### src/rtl/mips_mem_pkg.sv
// mips_mem_pkg: shared size encodings, FSM states and defaults for the MEM stage
package mips_mem_pkg;
    localparam int DEF_ADDR_WIDTH = 4;
    localparam logic [1:0] SZ_BYTE = 2'b00;
    localparam logic [1:0] SZ_HALF = 2'b01;
    localparam logic [1:0] SZ_WORD = 2'b10;
    typedef enum logic {IDLE, RMW_WR} state_t;
endpackage

### src/rtl/mem_stage_lsu_if.sv
// mem_stage_lsu_if: EX/MEM inputs, data RAM port and MEM/WB outputs of the LSU
interface mem_stage_lsu_if import mips_mem_pkg::*; #(
    parameter int ADDR_WIDTH = DEF_ADDR_WIDTH,
    parameter int DATA_WIDTH = 32
);
    logic                  mem_rd;
    logic                  mem_wr;
    logic [1:0]            size;
    logic                  sign_ext;
    logic [31:0]           alu_result;
    logic [DATA_WIDTH-1:0] store_data;
    logic                  reg_write;
    logic                  mem_to_reg;
    logic [4:0]            rd_dest;
    logic                  ram_we;
    logic                  ram_rd;
    logic [ADDR_WIDTH-1:0] address_mem;
    logic [DATA_WIDTH-1:0] ram_wdata;
    logic [DATA_WIDTH-1:0] ram_rdata;
    logic                  stall;
    logic                  wb_reg_write;
    logic [4:0]            wb_rd;
    logic [DATA_WIDTH-1:0] wb_data;
    logic                  acc_err;

    modport slave (
        input  mem_rd, mem_wr, size, sign_ext, alu_result, store_data,
               reg_write, mem_to_reg, rd_dest, ram_rdata,
        output ram_we, ram_rd, address_mem, ram_wdata, stall,
               wb_reg_write, wb_rd, wb_data, acc_err
    );

    modport master (
        output mem_rd, mem_wr, size, sign_ext, alu_result, store_data,
               reg_write, mem_to_reg, rd_dest, ram_rdata,
        input  ram_we, ram_rd, address_mem, ram_wdata, stall,
               wb_reg_write, wb_rd, wb_data, acc_err
    );
endinterface

### src/rtl/mem_stage_lsu_lane_align.sv
// lane_align: big-endian lane extraction/extension for loads and payload merge for stores
module lane_align import mips_mem_pkg::*; (
    input  logic [31:0] word,
    input  logic [1:0]  offset,
    input  logic [1:0]  size,
    input  logic        sign_ext,
    input  logic [31:0] payload,
    output logic [31:0] load_val,
    output logic [31:0] merged
);
    logic [4:0]  sh;
    logic [31:0] lane;
    logic [31:0] mask;

    // offset 0 is the most significant lane, so the shift is the distance to the LSB end
    always_comb begin
        sh       = size == SZ_BYTE ? {~offset, 3'b000} : size == SZ_HALF ? {~offset[1], 4'b0000} : 5'd0;
        lane     = word >> sh;
        mask     = size == SZ_BYTE ? 32'h0000_00FF << sh : size == SZ_HALF ? 32'h0000_FFFF << sh : '1;
        load_val = size == SZ_BYTE ? {{24{sign_ext & lane[7]}}, lane[7:0]} :
                   size == SZ_HALF ? {{16{sign_ext & lane[15]}}, lane[15:0]} : word;
        merged   = (word & ~mask) | ((payload << sh) & mask);
    end
endmodule

### src/rtl/mem_stage_lsu.sv
// mem_stage_lsu: MEM-stage load/store unit with sub-word read-modify-write and MEM/WB register
module mem_stage_lsu import mips_mem_pkg::*; #(
    parameter int ADDR_WIDTH = DEF_ADDR_WIDTH,
    parameter int DATA_WIDTH = 32
) (
    input logic           clk,
    input logic           rst,
    mem_stage_lsu_if.slave lsu
);
    state_t                state;
    state_t                state_n;
    logic [DATA_WIDTH-1:0] merge_q;
    logic [DATA_WIDTH-1:0] load_val;
    logic [DATA_WIDTH-1:0] merged;
    logic                  err;
    logic                  ld;
    logic                  st;
    logic                  sub_st;
    logic                  hold;

    lane_align u_lane (
        .word     (lsu.ram_rdata),
        .offset   (lsu.alu_result[1:0]),
        .size     (lsu.size),
        .sign_ext (lsu.sign_ext),
        .payload  (lsu.store_data),
        .load_val (load_val),
        .merged   (merged)
    );

    // access decode, next state and RAM strobes; strobes depend only on held inputs and state
    always_comb begin
        err  = (lsu.mem_rd | lsu.mem_wr) &
               (lsu.size == 2'b11 | (lsu.size == SZ_HALF & lsu.alu_result[0]) |
                (lsu.size == SZ_WORD & lsu.alu_result[1:0] != 2'b00) | (lsu.mem_rd & lsu.mem_wr));
        ld   = lsu.mem_rd & ~err;
        st   = lsu.mem_wr & ~err;
        sub_st = st & lsu.size != SZ_WORD;
        hold = state == IDLE & sub_st;
        state_n = hold ? RMW_WR : IDLE;
        lsu.ram_rd      = ~rst & state == IDLE & (ld | sub_st);
        lsu.ram_we      = ~rst & (state == RMW_WR | (state == IDLE & st & ~sub_st));
        lsu.ram_wdata   = state == RMW_WR ? merge_q : lsu.store_data;
        lsu.stall       = ~rst & hold;
        lsu.address_mem = lsu.alu_result[ADDR_WIDTH+1:2];
    end

    // state, merge buffer and MEM/WB register; MEM/WB holds during the RMW read cycle
    always_ff @(posedge clk) begin
        if (rst) begin
            state            <= IDLE;
            merge_q          <= '0;
            lsu.wb_reg_write <= 1'b0;
            lsu.wb_rd        <= '0;
            lsu.wb_data      <= '0;
            lsu.acc_err      <= 1'b0;
        end else begin
            state       <= state_n;
            lsu.acc_err <= err;
            if (hold) begin
                merge_q <= merged;
            end else begin
                lsu.wb_reg_write <= lsu.reg_write & ~err & ~lsu.mem_wr;
                lsu.wb_rd        <= lsu.rd_dest;
                lsu.wb_data      <= lsu.mem_to_reg ? load_val : lsu.alu_result;
            end
        end
    end
endmodule

### src/flat_wrapper.sv
// flat-port wrapper written by rule: the top's interface ports become plain ports
module mem_stage_lsu_flat import mips_mem_pkg::*;
#(
    parameter int ADDR_WIDTH = DEF_ADDR_WIDTH,
    parameter int DATA_WIDTH = 32
)
  (clk, rst, lsu_mem_rd, lsu_mem_wr, lsu_size, lsu_sign_ext, lsu_alu_result, lsu_store_data, lsu_reg_write, lsu_mem_to_reg, lsu_rd_dest, lsu_ram_rdata, lsu_ram_we, lsu_ram_rd, lsu_address_mem, lsu_ram_wdata, lsu_stall, lsu_wb_reg_write, lsu_wb_rd, lsu_wb_data, lsu_acc_err);
  mem_stage_lsu_if #(.ADDR_WIDTH(ADDR_WIDTH), .DATA_WIDTH(DATA_WIDTH)) lsu_i ();
  input logic clk;
  input logic rst;
  input wire logic [$bits(lsu_i.mem_rd)-1:0] lsu_mem_rd;
  input wire logic [$bits(lsu_i.mem_wr)-1:0] lsu_mem_wr;
  input wire logic [$bits(lsu_i.size)-1:0] lsu_size;
  input wire logic [$bits(lsu_i.sign_ext)-1:0] lsu_sign_ext;
  input wire logic [$bits(lsu_i.alu_result)-1:0] lsu_alu_result;
  input wire logic [$bits(lsu_i.store_data)-1:0] lsu_store_data;
  input wire logic [$bits(lsu_i.reg_write)-1:0] lsu_reg_write;
  input wire logic [$bits(lsu_i.mem_to_reg)-1:0] lsu_mem_to_reg;
  input wire logic [$bits(lsu_i.rd_dest)-1:0] lsu_rd_dest;
  input wire logic [$bits(lsu_i.ram_rdata)-1:0] lsu_ram_rdata;
  output wire logic [$bits(lsu_i.ram_we)-1:0] lsu_ram_we;
  output wire logic [$bits(lsu_i.ram_rd)-1:0] lsu_ram_rd;
  output wire logic [$bits(lsu_i.address_mem)-1:0] lsu_address_mem;
  output wire logic [$bits(lsu_i.ram_wdata)-1:0] lsu_ram_wdata;
  output wire logic [$bits(lsu_i.stall)-1:0] lsu_stall;
  output wire logic [$bits(lsu_i.wb_reg_write)-1:0] lsu_wb_reg_write;
  output wire logic [$bits(lsu_i.wb_rd)-1:0] lsu_wb_rd;
  output wire logic [$bits(lsu_i.wb_data)-1:0] lsu_wb_data;
  output wire logic [$bits(lsu_i.acc_err)-1:0] lsu_acc_err;
  assign lsu_i.mem_rd = lsu_mem_rd;
  assign lsu_i.mem_wr = lsu_mem_wr;
  assign lsu_i.size = lsu_size;
  assign lsu_i.sign_ext = lsu_sign_ext;
  assign lsu_i.alu_result = lsu_alu_result;
  assign lsu_i.store_data = lsu_store_data;
  assign lsu_i.reg_write = lsu_reg_write;
  assign lsu_i.mem_to_reg = lsu_mem_to_reg;
  assign lsu_i.rd_dest = lsu_rd_dest;
  assign lsu_i.ram_rdata = lsu_ram_rdata;
  assign lsu_ram_we = lsu_i.ram_we;
  assign lsu_ram_rd = lsu_i.ram_rd;
  assign lsu_address_mem = lsu_i.address_mem;
  assign lsu_ram_wdata = lsu_i.ram_wdata;
  assign lsu_stall = lsu_i.stall;
  assign lsu_wb_reg_write = lsu_i.wb_reg_write;
  assign lsu_wb_rd = lsu_i.wb_rd;
  assign lsu_wb_data = lsu_i.wb_data;
  assign lsu_acc_err = lsu_i.acc_err;
  mem_stage_lsu #(.ADDR_WIDTH(ADDR_WIDTH), .DATA_WIDTH(DATA_WIDTH)) u_core (.clk(clk), .rst(rst), .lsu(lsu_i));
endmodule
### config.mk
export PLATFORM = ihp-sg13g2
export DESIGN_NAME = mem_stage_lsu_flat
export DESIGN_NICKNAME = d
export VERILOG_FILES = /design/src/rtl/mips_mem_pkg.sv /design/src/rtl/mem_stage_lsu_if.sv /design/src/rtl/mem_stage_lsu_lane_align.sv /design/src/rtl/mem_stage_lsu.sv /design/src/flat_wrapper.sv
export SDC_FILE = /design/constraint.sdc
export NUM_CORES = 1
export LEC_CHECK = 0
export BUFFER_PORTS_ARGS = -buffer_cell sg13g2_buf_2
export CORE_MARGIN = 20
export CORE_UTILIZATION = 48
export DETAILED_ROUTE_END_ITERATION = 7
export GPL_ROUTABILITY_DRIVEN = 1
export PLACE_DENSITY_LB_ADDON = 0.12
export SLEW_MARGIN = 20
export SYNTH_ARGS = -nofsm -noshare
export SYNTH_HDL_FRONTEND = slang
export SYNTH_SLANG_ARGS = --single-unit
### constraint.sdc
create_clock -name clk -period 1.2 [get_ports clk]
set_input_delay 0.06 -clock clk [delete_from_list [all_inputs] [get_ports clk]]
set_output_delay 0.06 -clock clk [all_outputs]
set_load 0.01 [all_outputs]
After elaboration in Yosys (flattened, before gate mapping)
Index checks and enable logic that the tools add are counted.
{"block": "word_totals", "regBits": 72, "latchBits": 0, "mem_bits_rw": 0, "romBits": 0, "inputBits": 110, "output_inout_bits": 78, "elab_cells": 60, "mem_count": 0}
{"block": "classes", "n_addsub": 0, "n_mul": 0, "n_div": 0, "magnitude_cmp": 0, "eq_ne": 4, "shifts": 4, "mux": 9, "n_bitwise": 35, "reduce_logical": 2}
{"operator": "$mux 32", "n": 6}
{"operator": "$and 32x32->32", "n": 2}
{"operator": "$not 32->32", "n": 1}
{"operator": "$or 32x32->32", "n": 1}
{"operator": "$shl 16x5->32 const A", "n": 1}
{"operator": "$shl 32x5->32", "n": 1}
{"operator": "$shl 8x5->32 const A", "n": 1}
{"operator": "$shr 32x5->16", "n": 1}
{"operator": "$and 1x1->1", "n": 18}
{"operator": "$mux 5", "n": 2}
{"operator": "$not 1->1", "n": 6}
{"operator": "$or 1x1->1", "n": 6}
{"operator": "$eq 2x2->1 const B", "n": 2}
{"operator": "$eq 2x1->1 const B", "n": 1}
{"operator": "$logic_not 2->1", "n": 1}
{"operator": "$ne 2x2->1 const B", "n": 1}
{"operator": "$not 2->2", "n": 1}
{"operator": "$reduce_bool 2->1", "n": 1}
{"operator": "$mux 1", "n": 1}

Longest topological paths before layout
Gate-level depths: netlist of the first run.
{"block": "logic_depth", "ltp_word": 13, "mapped_depth": 9, "depth_no_buf": 5}

Modules after synthesis
From an unflattened synthesis of the first run, not the netlist that was laid out.
{"block": "hier_totals", "hier_cells": 684, "hier_area_um2": 10212.7}
{"mod": "mem_stage_lsu", "instances": 1, "cells_each": 423, "area_each_um2": 7593.3, "seq_area_each_um2": 3527.2}
{"mod": "lane_align", "instances": 1, "cells_each": 261, "area_each_um2": 2619.4, "seq_area_each_um2": 0.0}

Worst setup path after synthesis of the first run
Ideal clock, no wire load.
{"block": "synth_path", "path_kind": "reg2reg", "from": "register u_core.state", "to": "register u_core.lsu.wb_data[22] (netlist name)", "setup_time_ps": 133, "arrival_time_ps": 1015, "required_time_ps": 1067, "path_slack_ps": 52, "path_stages_with_launch": 8, "n_path_buf": 3, "synth_period_minus_slack_ps": 1148, "path_cell_list": "dfrbpq_1 buf_1 a21oi_2 and2_1 buf_2 nor4_2 buf_8 a221oi_1"}
{"block": "synth_between", "elab_chain_cells": 2}
{"element": "from (decl)", "line_no": "mem_stage_lsu.sv:10", "text": "state_t state;"}
{"element": "from (signal assigned)", "line_no": "mem_stage_lsu.sv:58", "text": "state <= state_n;"}
{"element": "$not 1->1", "line_no": "mem_stage_lsu.sv:39", "text": "hold = state == IDLE & sub_st;"}
{"element": "$and 1x1->1", "line_no": "mem_stage_lsu.sv:39"}
Every way passes these cells.
A chain may end at the register's enable or synchronous reset.

Final worst setup path of the first run
{"block": "layout_path", "from": "register u_core.state", "to": "register u_core.lsu.wb_data[13] (netlist name)"}
{"block": "layout_between", "elab_chain_cells": 2}
{"element": "$not 1->1", "line_no": "mem_stage_lsu.sv:39"}
{"element": "$and 1x1->1", "line_no": "mem_stage_lsu.sv:39"}
Every way passes these cells.

==> results of run 1 <==
-- layer usage --
layer	vias up	global-route usage [%]	routed length, microns
Metal1	2903	-	-
Metal2	2700	30.8	14300
Metal3	355	18.6	12600
Metal4	10	1.47	2500
Metal5	-	0	45
-- logic make-up after synthesis --
| group | after synthesis | share of synthesized area (%) |
|---|---|---|
| buffers and inverters | 79 | 7.09 |
| AOI/OAI and AO/OA | 176 | 20.4 |
| other | 1 | 0.0793 |
| muxes | 71 | 14.1 |
| and+or+nand+nor | 216 | 19.8 |
| DFF | 72 | 38.5 |
-- cells in the mapped netlist (all sizes together) --
cell and count:
or2 1, nor3 10, nand2 81, mux2 71, a21o 8, nor2b 20, dfrbpq 72, nor4 3
nand2b 8, nand3 18, nand3b 1, buf 66, and3 5, o21ai 56, nor2 43, inv 13
and4 2, a22oi 18, tiehi 1, a221oi 36, a21oi 58, or3 4, and2 20
-- metrics by stage --
| step | hold WS [ns] | power, mW |
|---|---|---|
| CTS | 0.00170 | 6.42 |
| detailed placement | 0.239 | 4.55 |
| finish | 0.0141 | 6.43 |
| global placement | 0.237 | 4.53 |
| global route | 0.000272 | 6.66 |
| floorplan | 0.170 | 4.06 |
-- area by class of cell --
class / count / area [sq um]
Multi-Input combinational cell: 463 / 4980
Clock inverter: 8 / 43.5
Tie cell: 72 / 523
Fill cell: 880 / 5270
Inverter: 13 / 70.8
Sequential cell: 72 / 3530
Clock buffer: 17 / 392
Timing Repair Buffer: 342 / 3420
-- worst min-delay path: stages --
cell and delay [ns]:
sg13g2_buf_2 0.06, sg13g2_o21ai_1 0.07, sg13g2_nand2b_1 0.07, sg13g2_o21ai_1 0.06
-- registers in the layout (all words and copies together), names as in the netlist --
name	cells
u_core.lsu.wb_rd	5
u_core.lsu.wb_reg_write	1
u_core.lsu.acc_err	1
u_core.lsu.wb_data	32
u_core.merge_q	32
u_core.state	1
-- report_power, final --
part	internal, mW	switching (mW)
Sequential	3.42	0.0480
Clock	1.03	0.756
Combinational	0.587	0.600
-- worst min path at each step --
| stage | startpoint | endpoint | depth (start not counted) |
|---|---|---|---|
| after floorplan | lsu_mem_wr | u_core.lsu.acc_err | 2 |
| after global placement | lsu_rd_dest[2] | u_core.lsu.wb_rd[2] | 3 |
| after detailed placement | lsu_rd_dest[2] | u_core.lsu.wb_rd[2] | 3 |
| after CTS | lsu_alu_result[15] | u_core.lsu.wb_data[15] | 5 |
| after global routing | lsu_alu_result[7] | u_core.lsu.wb_data[7] | 4 |
| final | lsu_alu_result[7] | u_core.lsu.wb_data[7] | 4 |
-- layout by cell type (no fill, tap or decap), types with 2 or more instances in the layout --
| cell type | instances |
|---|---|
| sg13g2_a21oi_2 | 3 |
| sg13g2_buf_2 | 206 |
| sg13g2_a21oi_1 | 55 |
| sg13g2_mux2_1 | 71 |
| sg13g2_or3_1 | 4 |
| sg13g2_nor4_1 | 2 |
| sg13g2_and3_1 | 5 |
| sg13g2_nor3_1 | 9 |
| sg13g2_o21ai_1 | 56 |
| sg13g2_buf_8 | 21 |
| sg13g2_nor2b_2 | 2 |
| sg13g2_nand2b_1 | 8 |
| sg13g2_tiehi | 72 |
| sg13g2_buf_4 | 5 |
| sg13g2_and2_1 | 19 |
| sg13g2_a22oi_1 | 18 |
| sg13g2_a21o_1 | 7 |
| sg13g2_nor2b_1 | 18 |
| sg13g2_nand3_1 | 18 |
| sg13g2_dfrbpq_1 | 71 |
| sg13g2_buf_1 | 77 |
| sg13g2_nand2_1 | 80 |
| sg13g2_nor2_1 | 43 |
| sg13g2_inv_1 | 21 |
| sg13g2_and4_1 | 2 |
| sg13g2_a221oi_1 | 36 |
| sg13g2_dlygate4sd3_1 | 50 |
-- what timing repair did --
item | CTS | global route
pin swaps | 2 | 1
hold buffers | 49 | 1
gates resized for setup | 10 | 11
setup buffers | 2 | 4
setup endpoints to repair | 27 | 43
endpoints found under the hold margin | 33 | 1
==> run summary, run 1 <==
The run finished, with violations left. The final reports fail on fanout limit. The worst clock skew on the final layout came out at about 0.0039 ns. The share of post-route cells with drive strength above 1 came out at 24.6%.

The worst stage delay on the critical path came out at around 0.2 ns. The transition time at the pin with the least slew margin came out at 0.263 ns. The post-route clock period utilization came out at ~95%. Headroom to the max-slew limit came out at 89.5%. The core box area is approximately 0.018 sq mm.

The register-to-register setup slack came out at 0.06 ns. The count of routing violations after the opening detailed-route iteration came out at between 400 and 500. The arrival time reported for the critical path endpoint came out at 1.34 ns. The cell type group with the largest total delay on the critical path is compound AO/OA/AOI/OAI gates. The total global routing overflow is 0. The number of input and output port buffers inserted is 187. The clock sink count is 72. The required time of the worst setup path came out at 1.40 ns. The critical path goes through a21oi_2 -> buf_1 -> buf_1 -> buf_1 -> a21oi_1 -> a22oi_1 -> o21ai_1. For the final routed database, the setup TNS stands at 0 ns. The post-synthesis cell type count is 31.

The portion of synthesized cell area occupied by the leading cell type is about 39%. Counting the buffers created by CTS gives 17. The number of vias in the routed layout is a little under 6000. The number of nets with antenna violations after detailed routing is 0. The finished layout holds 987 standard cells, fillers aside. For this run, the share of the core covered by cells in the final layout is 71.1%.

The kind of end point of the critical path is a flop. The area growth from synthesis to layout is 41.5%. The routed length per placed instance is 29.8 microns. The share of the Yosys chip area taken by registers is 38.5%.

The clock-pin slew on the worst setup and hold paths came out at roughly 0.04 ns. 188 I/O pins were placed. The clock latency reported for the late side of the worst-skew pair came out at 0.34 ns. The global-route wire length before repair is 42900 microns. The length in cells of the worst reg-to-reg path is 7.

The worst setup slack after placement came out at -0.0657 ns. The slowest stage of the critical path is the sg13g2_dfrbpq_2 cell. The number of setup violations in the final report came out at 0. Setup repair after global routing could not meet its margin everywhere. The areal power density over the cells is slightly below 500 mW/mm^2.

The cell sitting at the root of the clock tree is a sg13g2_buf_4. The average via count per standard cell is 6.05. Summing all placed instances gives a cell area of between 0.01 and 0.015 sq mm. In this run the critical register-to-register path is launched from u_core.state. Ranked by total cell area, the synthesized netlist is headed by sg13g2_dfrbpq_1, sg13g2_mux2_1, sg13g2_nand2_1.

The number of global-route vias before repair is just under 6000. The initial cell density of the core came out at 50.2%. The cell type with the highest occurrence count on the critical path is sg13g2_buf_1. The final number of max-transition violations is 0. The total iterations of the first detailed-routing run came out at 5.

Across the run, the number of max-cap violations was 0. The max-fanout violation count is 1. The die extent in y came out at 178 microns. The number of synthesis warnings came out at 1. In this run the number of cells on the critical path is 7. The maximum clock path buffer count is 2. The minimum clock period after layout is around 1.1 ns. The summed area of non-filler cells in the final layout is 0.0130 sq mm. The path type of the worst setup path is reg2reg.

The worst register-to-register path ends at u_core.lsu.wb_data[13]. The number of well taps is 0. The instance count of the mapped netlist is 615. The total instance count after detailed placement came out at 907.

Synthesis inferred 72 register bits. In this run the worst setup path terminates at u_core.lsu.wb_data[13]. The floorplan step defined a die boundary enclosing 0.0317 sq mm.

The min-delay analysis places its worst path in the category in2reg. The placement row count came out at 35. The H-tree was split into 4 levels. The initial antenna violation count was 0.

The buffer and inverter count on the worst path came out at 3. The worst vdd rail ir drop is ~14000 uV. The maximum fanout along the worst path is 8. The cell area after synthesis is 0.00916 sq mm.

The HPWL after detailed placement is 23500 microns. The kind of start point of the critical path is a flop. TritonCTS built the clock tree. The total routing resource utilization after global routing is 12.3%.

The number of nets in the finished design came out at ~1100. Measured along the x axis, the die boundary spans 178 microns. Of all cell types, the one taking the most synthesized area is sg13g2_dfrbpq_1. The last weighted congestion value of the routability-driven placer came out at between 0.5 and 0.6.

For this block, the routed nets add up to 29400 microns of wire. The maximum clock frequency is 877 MHz. The slack of the critical path came out at between 0.06 and 0.07 ns. In this run the worst setup path begins at u_core.state. The number of hold-slack violations in the final timing report came to 0. A synthesized cell averages 14.9 sq um. For this design the static power due to leakage is 421 nW. The DRC violation count after routing is 0.

The total inserted antenna cells came out at 0. Entering global routing, the biggest net connects 17 pins.
Note: power is estimated with default switching activity, not from simulation.
==> run 2, diff against run 1 <==
Settings changed: ABC_AREA set to 1, RECOVER_POWER set to 100.
==> run summary, run 2 <==
The flow ran to the end, but the final reports show violations. The final reports fail on fanout limit. The instance count of the mapped netlist came out at around 740.

The growth of design area from synthesis to finish is 39.8%. The die extent in y is 179 microns. The number of standard cells in the layout, taps in and fillers out is 1097. The largest registers in the layout are u_core.lsu.wb_data: 32 flops, u_core.merge_q: 32 flops, u_core.lsu.wb_rd: 5 flops. The min-delay analysis places its worst path in the category in2reg.

The worst setup slack after placement is -0.0247 ns. The cell area after synthesis came out at 0.00928 sq mm. The arrival time reported for the critical path endpoint is 1.11 ns.

Measured on the finished design, the core utilization comes to 68.7%. The number of synthesized register bits is 72. The number of nets in the finished design came out at 1201. The HPWL after detailed placement came out at approximately 22000 microns. Summing over every cut layer, the via total after detailed routing is 5722. The total global routing overflow is 0. The total iterations of the first detailed-routing run came out at 4. TritonCTS built the clock tree. For the pin with the worst max-slew slack, the measured transition is 0.265 ns. IR analysis of the VDD net gives a maximum drop of 11300 uV.

The part of the power in registers is 46.4%. The number of synthesis warnings is 1. The tree is rooted in a sg13g2_buf_8. For the worst-skew pair, the clock arrives at the later sink with an insertion delay of 0.29 ns. Per report_power, the combinational group accounts for 15.0% of the total.

Of the total power, the share spent switching nets is 20.8%. The primary flip-flop cell chosen by synthesis mapping is sg13g2_dfrbpq_1. The worst setup path is of the reg2out kind.

The core box area is 0.0189 sq mm. The initial antenna violation count came to 0. The average size of a mapped cell is 12.5 sq um. TritonCTS created 17 clock buffers. The detailed router finished its first iteration with 305 violations.

The clock sink count came out at 72. For this run, design rule violations remaining after detail routing come to 0. For this design the top-level I/O count stands at 188. Sorting the synthesized cells by how often they occur yields sg13g2_nand2_1, sg13g2_o21ai_1, sg13g2_nor2_1, sg13g2_dfrbpq_1, sg13g2_inv_1. STA classifies the critical path endpoint as an output port. Leaving out fill and tap cells, the most frequent cells in the layout are sg13g2_nand2_1, sg13g2_buf_2, sg13g2_buf_1, sg13g2_o21ai_1, sg13g2_nor2_1.

Setup violations remaining at the end of the flow were counted as 0. No sink is reached through more buffers than the 2 on the longest clock path. The areal power density over the cells is 578 mW/mm^2.

The final number of max-transition violations came to 0. The initial cell density of the core is 49.2%. Of all nets on the critical path, the largest fanout is 7. The chip width is 179 microns.

The maximum clock frequency came out at 852 MHz. The cell depth of the worst hold path came out at 3. The area taken by multi-input logic gates came out at 0.00451 sq mm.

The number of well taps is 0. The floorplan step defined a die boundary enclosing 0.0321 sq mm. The average via count per standard cell came out at approximately 5.2. The routed length per placed instance came out at 24.5 microns. The internal power is 5.94 mW. The required time of the worst setup path is 1.14 ns.

The pin count of the biggest net entering global routing is 17. The accumulated negative setup slack is 0 ns. The net switching power is 1.56 mW. The relative slew slack is 89.4%.

The final hold slack came out at 0.0183 ns. The part of the power in the clock network is 38.6%. The worst clock skew on the final layout is 0.00470 ns. Yosys attributes the largest share of cell area to sg13g2_dfrbpq_1, sg13g2_nand2_1, sg13g2_o21ai_1. The global-route wire length before repair came out at 39600 microns.

Among all cell types in the netlist, the one instantiated most often is sg13g2_nand2_1. Setup repair after global routing could not meet its margin everywhere. The placement row count is 36.

The total design power is between 7 and 8 mW. Of the synthesized area, sequential elements account for 38.0%. The number of cells on the worst reg-to-reg path is 10. Across every metal layer, demand over resource in global routing totals between 10% and 20%. The leading cell type in the layout, fill and taps excluded is sg13g2_nand2_1. The minimum clock period after layout came out at 1.17 ns. The kind of start point of the critical path is a flop. Across all setup checks in the final design, the least slack found is 0.0269 ns. The max-fanout violation count came out at 1. The number of input and output port buffers inserted came out at 187. At the end of routability-driven placement, the weighted congestion stood at 0.570. The sequential cell area came out at 0.00353 sq mm. sg13g2_dfrbpq_1 takes more of the synthesized area than any other cell.

The share of post-route cells with drive strength above 1 is 22.2%. The detail route stage leaves a number of antenna-violating nets equal to 0. The post-synthesis cell type count is 29. The static power due to leakage is between 400 and 500 nW. The wire length reported by the detailed router is about 27000 microns.

The clock-pin slew on the worst setup and hold paths came out at 0.03 ns. In this run the cell area measured after placement is 0.0117 sq mm. The number of fillers in the final layout is about 1100. The portion of synthesized cell area occupied by the leading cell type is 38.0%. The number of hold-slack violations in the final timing report is 0. The number of global-route vias before repair came out at between 5000 and 6000. The summed area of non-filler cells in the final layout came out at between 0.01 and 0.015 sq mm.

The total inserted antenna cells is 0. The H-tree depth is 4. Once placement completed, the tool counted placed cells totaling 1040. The max-capacitance violation count is 0. The post-route clock period utilization is 97.8%.
[run 2: cell types whose count changed in the layout (fill, tap and decap cells not counted), moves of 39 or more]
| cell | previous run | this run |
|---|---|---|
| sg13g2_nand2_1 | 80 | 207 |
| sg13g2_mux2_1 | 71 | 2 |
| sg13g2_inv_1 | 21 | 76 |
| sg13g2_nor2_1 | 43 | 91 |
| sg13g2_buf_2 | 206 | 161 |
| sg13g2_o21ai_1 | 56 | 95 |
[run 2: what timing repair did]
item	CTS	global route
setup buffers	6	13
endpoints found under the hold margin	17	0
gates resized for setup	12	14
pin swaps	2	2
setup endpoints to repair	23	68
hold buffers	16	0
[run 2: logic make-up (layout without fill, tap and decap cells)]
group / Yosys count / count (layout) / synth area share [%]
mux: 2 / 2 / 0.391
flops: 72 / 72 / 38.0
compound gates: 157 / 157 / 15.8
buf+inv: 126 / 411 / 13.5
simple gates: 383 / 383 / 32.2
other cells: 1 / 72 / 0.0782
[run 2: layer usage]
metal	part of all wire [%]	global-route usage [%]	vias to the layer above	wire (microns)
Metal2	50	27.4	2503	13500
Metal3	45	18.2	159	12200
Metal5	0.059	0	-	16
Metal1	-	-	3058	-
Metal4	4.1	0.243	2	1100
[run 2: layout make-up]
type	instances	share of cell area [%]
Tie cell	72	4.03
Sequential cell	72	27.2
Timing Repair Buffer	310	24.3
Clock buffer	17	5.78
Multi-Input combinational cell	542	34.8
Inverter	76	3.52
Clock inverter	8	0.336
[run 2: worst max-delay path: stages (launching register included)]
cell and delay [ns]:
sg13g2_dfrbpq_2 0.19, sg13g2_a21oi_2 0.07, sg13g2_nand4_1 0.16, sg13g2_nor2_2 0.14
sg13g2_buf_8 0.12, sg13g2_inv_8 0.03, sg13g2_nand2_2 0.03, sg13g2_buf_2 0.08
[run 2: worst paths after layout]
kind / start / slack (ns) / end
max: u_core.state / 0.03 / lsu_ram_rd
min reg2reg: u_core.lsu.wb_data[4] / 0.29 / u_core.lsu.wb_data[4]
min: lsu_ram_rdata[1] / 0.02 / u_core.merge_q[1]
max reg2reg: u_core.state / 0.04 / u_core.merge_q[19]
[run 2: power by group through the flow]
stage          clock network (mW)  registers (mW)  logic, mW
2_1_floorplan                   0            3.52      0.576
3_3_place_gp                    0            3.51       1.07
3_5_place_dp                    0            3.51       1.07
4_1_cts                      2.94            3.48       1.12
5_1_grt                      3.02            3.49       1.24
6_report                     2.89            3.48       1.12
==> run 3, diff against run 2 <==
Settings changed: CORE_ASPECT_RATIO set to 0.8.
==> run summary, run 3 (synthesis gave the netlist of run 2 again) <==
The run finished, with violations left. The checks that failed: fanout limit. The flow inserted 0 tap cells. By startpoint and endpoint, the worst setup path is classified as reg2out. The clock-pin slew on the worst setup and hold paths is about 0.03 ns.

The count of routing violations after the opening detailed-route iteration came out at 354. The chip width came out at ~200 microns. In this run the cell area measured after placement is 0.0117 sq mm. The areal power density over the cells is 580 mW/mm^2. In the final layout, flip-flops and latches occupy 0.00353 sq mm. The endpoint identified for the worst register-to-register timing path is u_core.merge_q[21]. The kind of start point of the critical path is a flop. The startpoint of the worst-slack reg-to-reg timing path is u_core.state.

The floorplan has 32 rows. The Metal4 wire length is about 1400 microns. The number of global-route vias before repair is just over 6000. The final number of max-transition violations came out at 0.

The number of hold-slack violations in the final timing report is 0. The worst clock skew on the final layout is 0.00940 ns. The setup check on the worst reg-to-reg path leaves a slack of 0.05 ns.

The worst pin sits at a relative slew slack of slightly above 90%. Clock tree synthesis selected as its root buffer the cell sg13g2_buf_8. The summed area of non-filler cells in the final layout is roughly 0.013 sq mm. The last weighted congestion value of the routability-driven placer is around 0.58.

The initial cell density of the core came out at approximately half. The total inserted antenna cells is 0. The smallest clock period supported by the final layout is computed as about 1.2 ns. The capture point of the critical path is lsu_stall. Data on the critical path is required at its endpoint by 1.14 ns. The growth of design area from synthesis to finish came out at 39.4%. The clock latency reported for the late side of the worst-skew pair came out at 0.30 ns. The average via count per standard cell came out at 5.48. Global routing used between 10% and 20% of the available tracks.

The number of standard cells in the layout, taps in and fillers out came out at 1093. The worst-case IR drop observed on VDD is 16100 uV. For this block, the routed nets add up to 27600 microns of wire. The transition time at the pin with the least slew margin came out at 0.178 ns. Setup repair after global routing could not meet its margin everywhere. After detailed routing, the Metal3 layer carries 13000 microns of wire. The final hold slack came out at 0.0167 ns.

The total iterations of the first detailed-routing run is 5. After filler insertion, the fill cell instance count of the layout stands at 1015. The most critical setup path has its startpoint at u_core.state. The max-fanout violation count is 1. In the layout the commonest cells are sg13g2_nand2_1, sg13g2_buf_2, sg13g2_buf_1, sg13g2_o21ai_1, sg13g2_nor2_1.

The TritonCTS clock tree is done. The initial antenna violation count is 0. The maximum fanout along the worst path came out at 8. The TritonCTS buffer count is 17. The length in cells of the worst reg-to-reg path is 8.

Across the run, the number of max-cap violations was 0. The clock net in this run drives a total of 72 sinks. The total global routing overflow came out at 0. For this block, the via count after detailed routing is ~6000. The number of setup violations in the final report came out at 0. The global-route wire length before repair is 40700 microns. Of the available clock period, the critical path in the final layout requires a little over nine tenths. The floorplan step defined a die boundary enclosing 0.0321 sq mm. In the final layout, the multi-input gates occupy 0.00452 sq mm.

The number of input and output port buffers inserted came out at approximately 190. Once detail routing completed, the nets flagged for antenna violations numbered 0. The static power due to leakage came out at 445 nW. The share of post-route cells with drive strength above 1 is 22.2%. The core box area came out at around 0.019 sq mm. The worst setup slack after placement came out at 0.00486 ns. The H-tree depth is 4. The maximum clock path buffer count is 2. The total instance count after detailed placement came out at approximately 1000. The pin count of the biggest net entering global routing came out at 17. The HPWL after detailed placement came out at 22400 microns. The net count of the finished layout is 1197. Signal routing reaches up to Metal5.

After detailed routing, the average wire length per cell comes to between 20 and 30 microns. The leading cell type in the layout, fill and taps excluded is sg13g2_nand2_1. The kind of end point of the critical path is an output port. During I/O placement, the number of pins put on the boundary was 188.

The slack of the critical path is 0.0385 ns. The largest registers in the layout are u_core.lsu.wb_data: 32 flops, u_core.merge_q: 32 flops, u_core.lsu.wb_rd: 5 flops. The arrival time reported for the critical path endpoint is 1.10 ns. After detailed routing, the number of remaining DRC violations is 0. For this run, the share of the core covered by cells in the final layout is 69.0%. The maximum clock frequency came out at 861 MHz. The path class of the tightest hold or removal check is in2reg. In this run the vertical extent of the chip is approximately 160 microns.

The total routed wire length on the Metal2 layer is 13100 microns.
## run 3: critical path: stages (launching register included)
cell             delay (ns)
sg13g2_dfrbpq_2        0.20
sg13g2_a21oi_2         0.07
sg13g2_nand4_1         0.14
sg13g2_nor2_2          0.12
sg13g2_buf_8           0.11
sg13g2_buf_8           0.08
sg13g2_buf_8           0.07
## run 3: per-layer routing
metal | up-vias | global-route usage [%]
Metal1 | 3057 | -
Metal2 | 2712 | 26.9
Metal3 | 215 | 19.3
Metal4 | 11 | 0.272
Metal5 | - | 0.0754
## run 3: metrics by stage
step                      setup TNS, ns  power [mW]
final                                 0        7.51
after global routing             -0.381        7.77
after CTS                             0        7.53
after detailed placement              0        4.60
after global placement                0        4.59
after floorplan                       0        4.10
## run 3: cell type report
type,instances,area share (%)
Clock buffer,17,5.79
Tie cell,72,4.04
Inverter,76,3.54
Timing Repair Buffer,306,24.1
Sequential cell,72,27.3
Multi-Input combinational cell,542,34.9
Clock inverter,8,0.337
## run 3: how the worst min path moves through the flow
stage                  startpoint                      end  depth (start not counted)
2_1_floorplan      lsu_rd_dest[0]      u_core.lsu.wb_rd[0]                          2
3_3_place_gp                  rst  u_core.lsu.wb_reg_write                          2
3_5_place_dp       lsu_rd_dest[0]      u_core.lsu.wb_rd[0]                          3
4_1_cts        lsu_alu_result[26]   u_core.lsu.wb_data[26]                          5
5_1_grt          lsu_ram_rdata[7]        u_core.merge_q[7]                          3
6_report         lsu_ram_rdata[7]        u_core.merge_q[7]                          3
## run 3: where the power goes
group	switching, mW	internal, mW
Clock	0.866	2.01
Combinational	0.645	0.499
Sequential	0.0453	3.44
Total	1.56	5.95
## run 3: what timing repair did
action / 4_1_cts / 5_1_grt
pin swaps: 2 / 1
setup endpoints to repair: 31 / 68
hold buffers: 16 / 1
resized for setup: 12 / 20
hold endpoints to repair: 17 / 1
setup buffers: 3 / 6
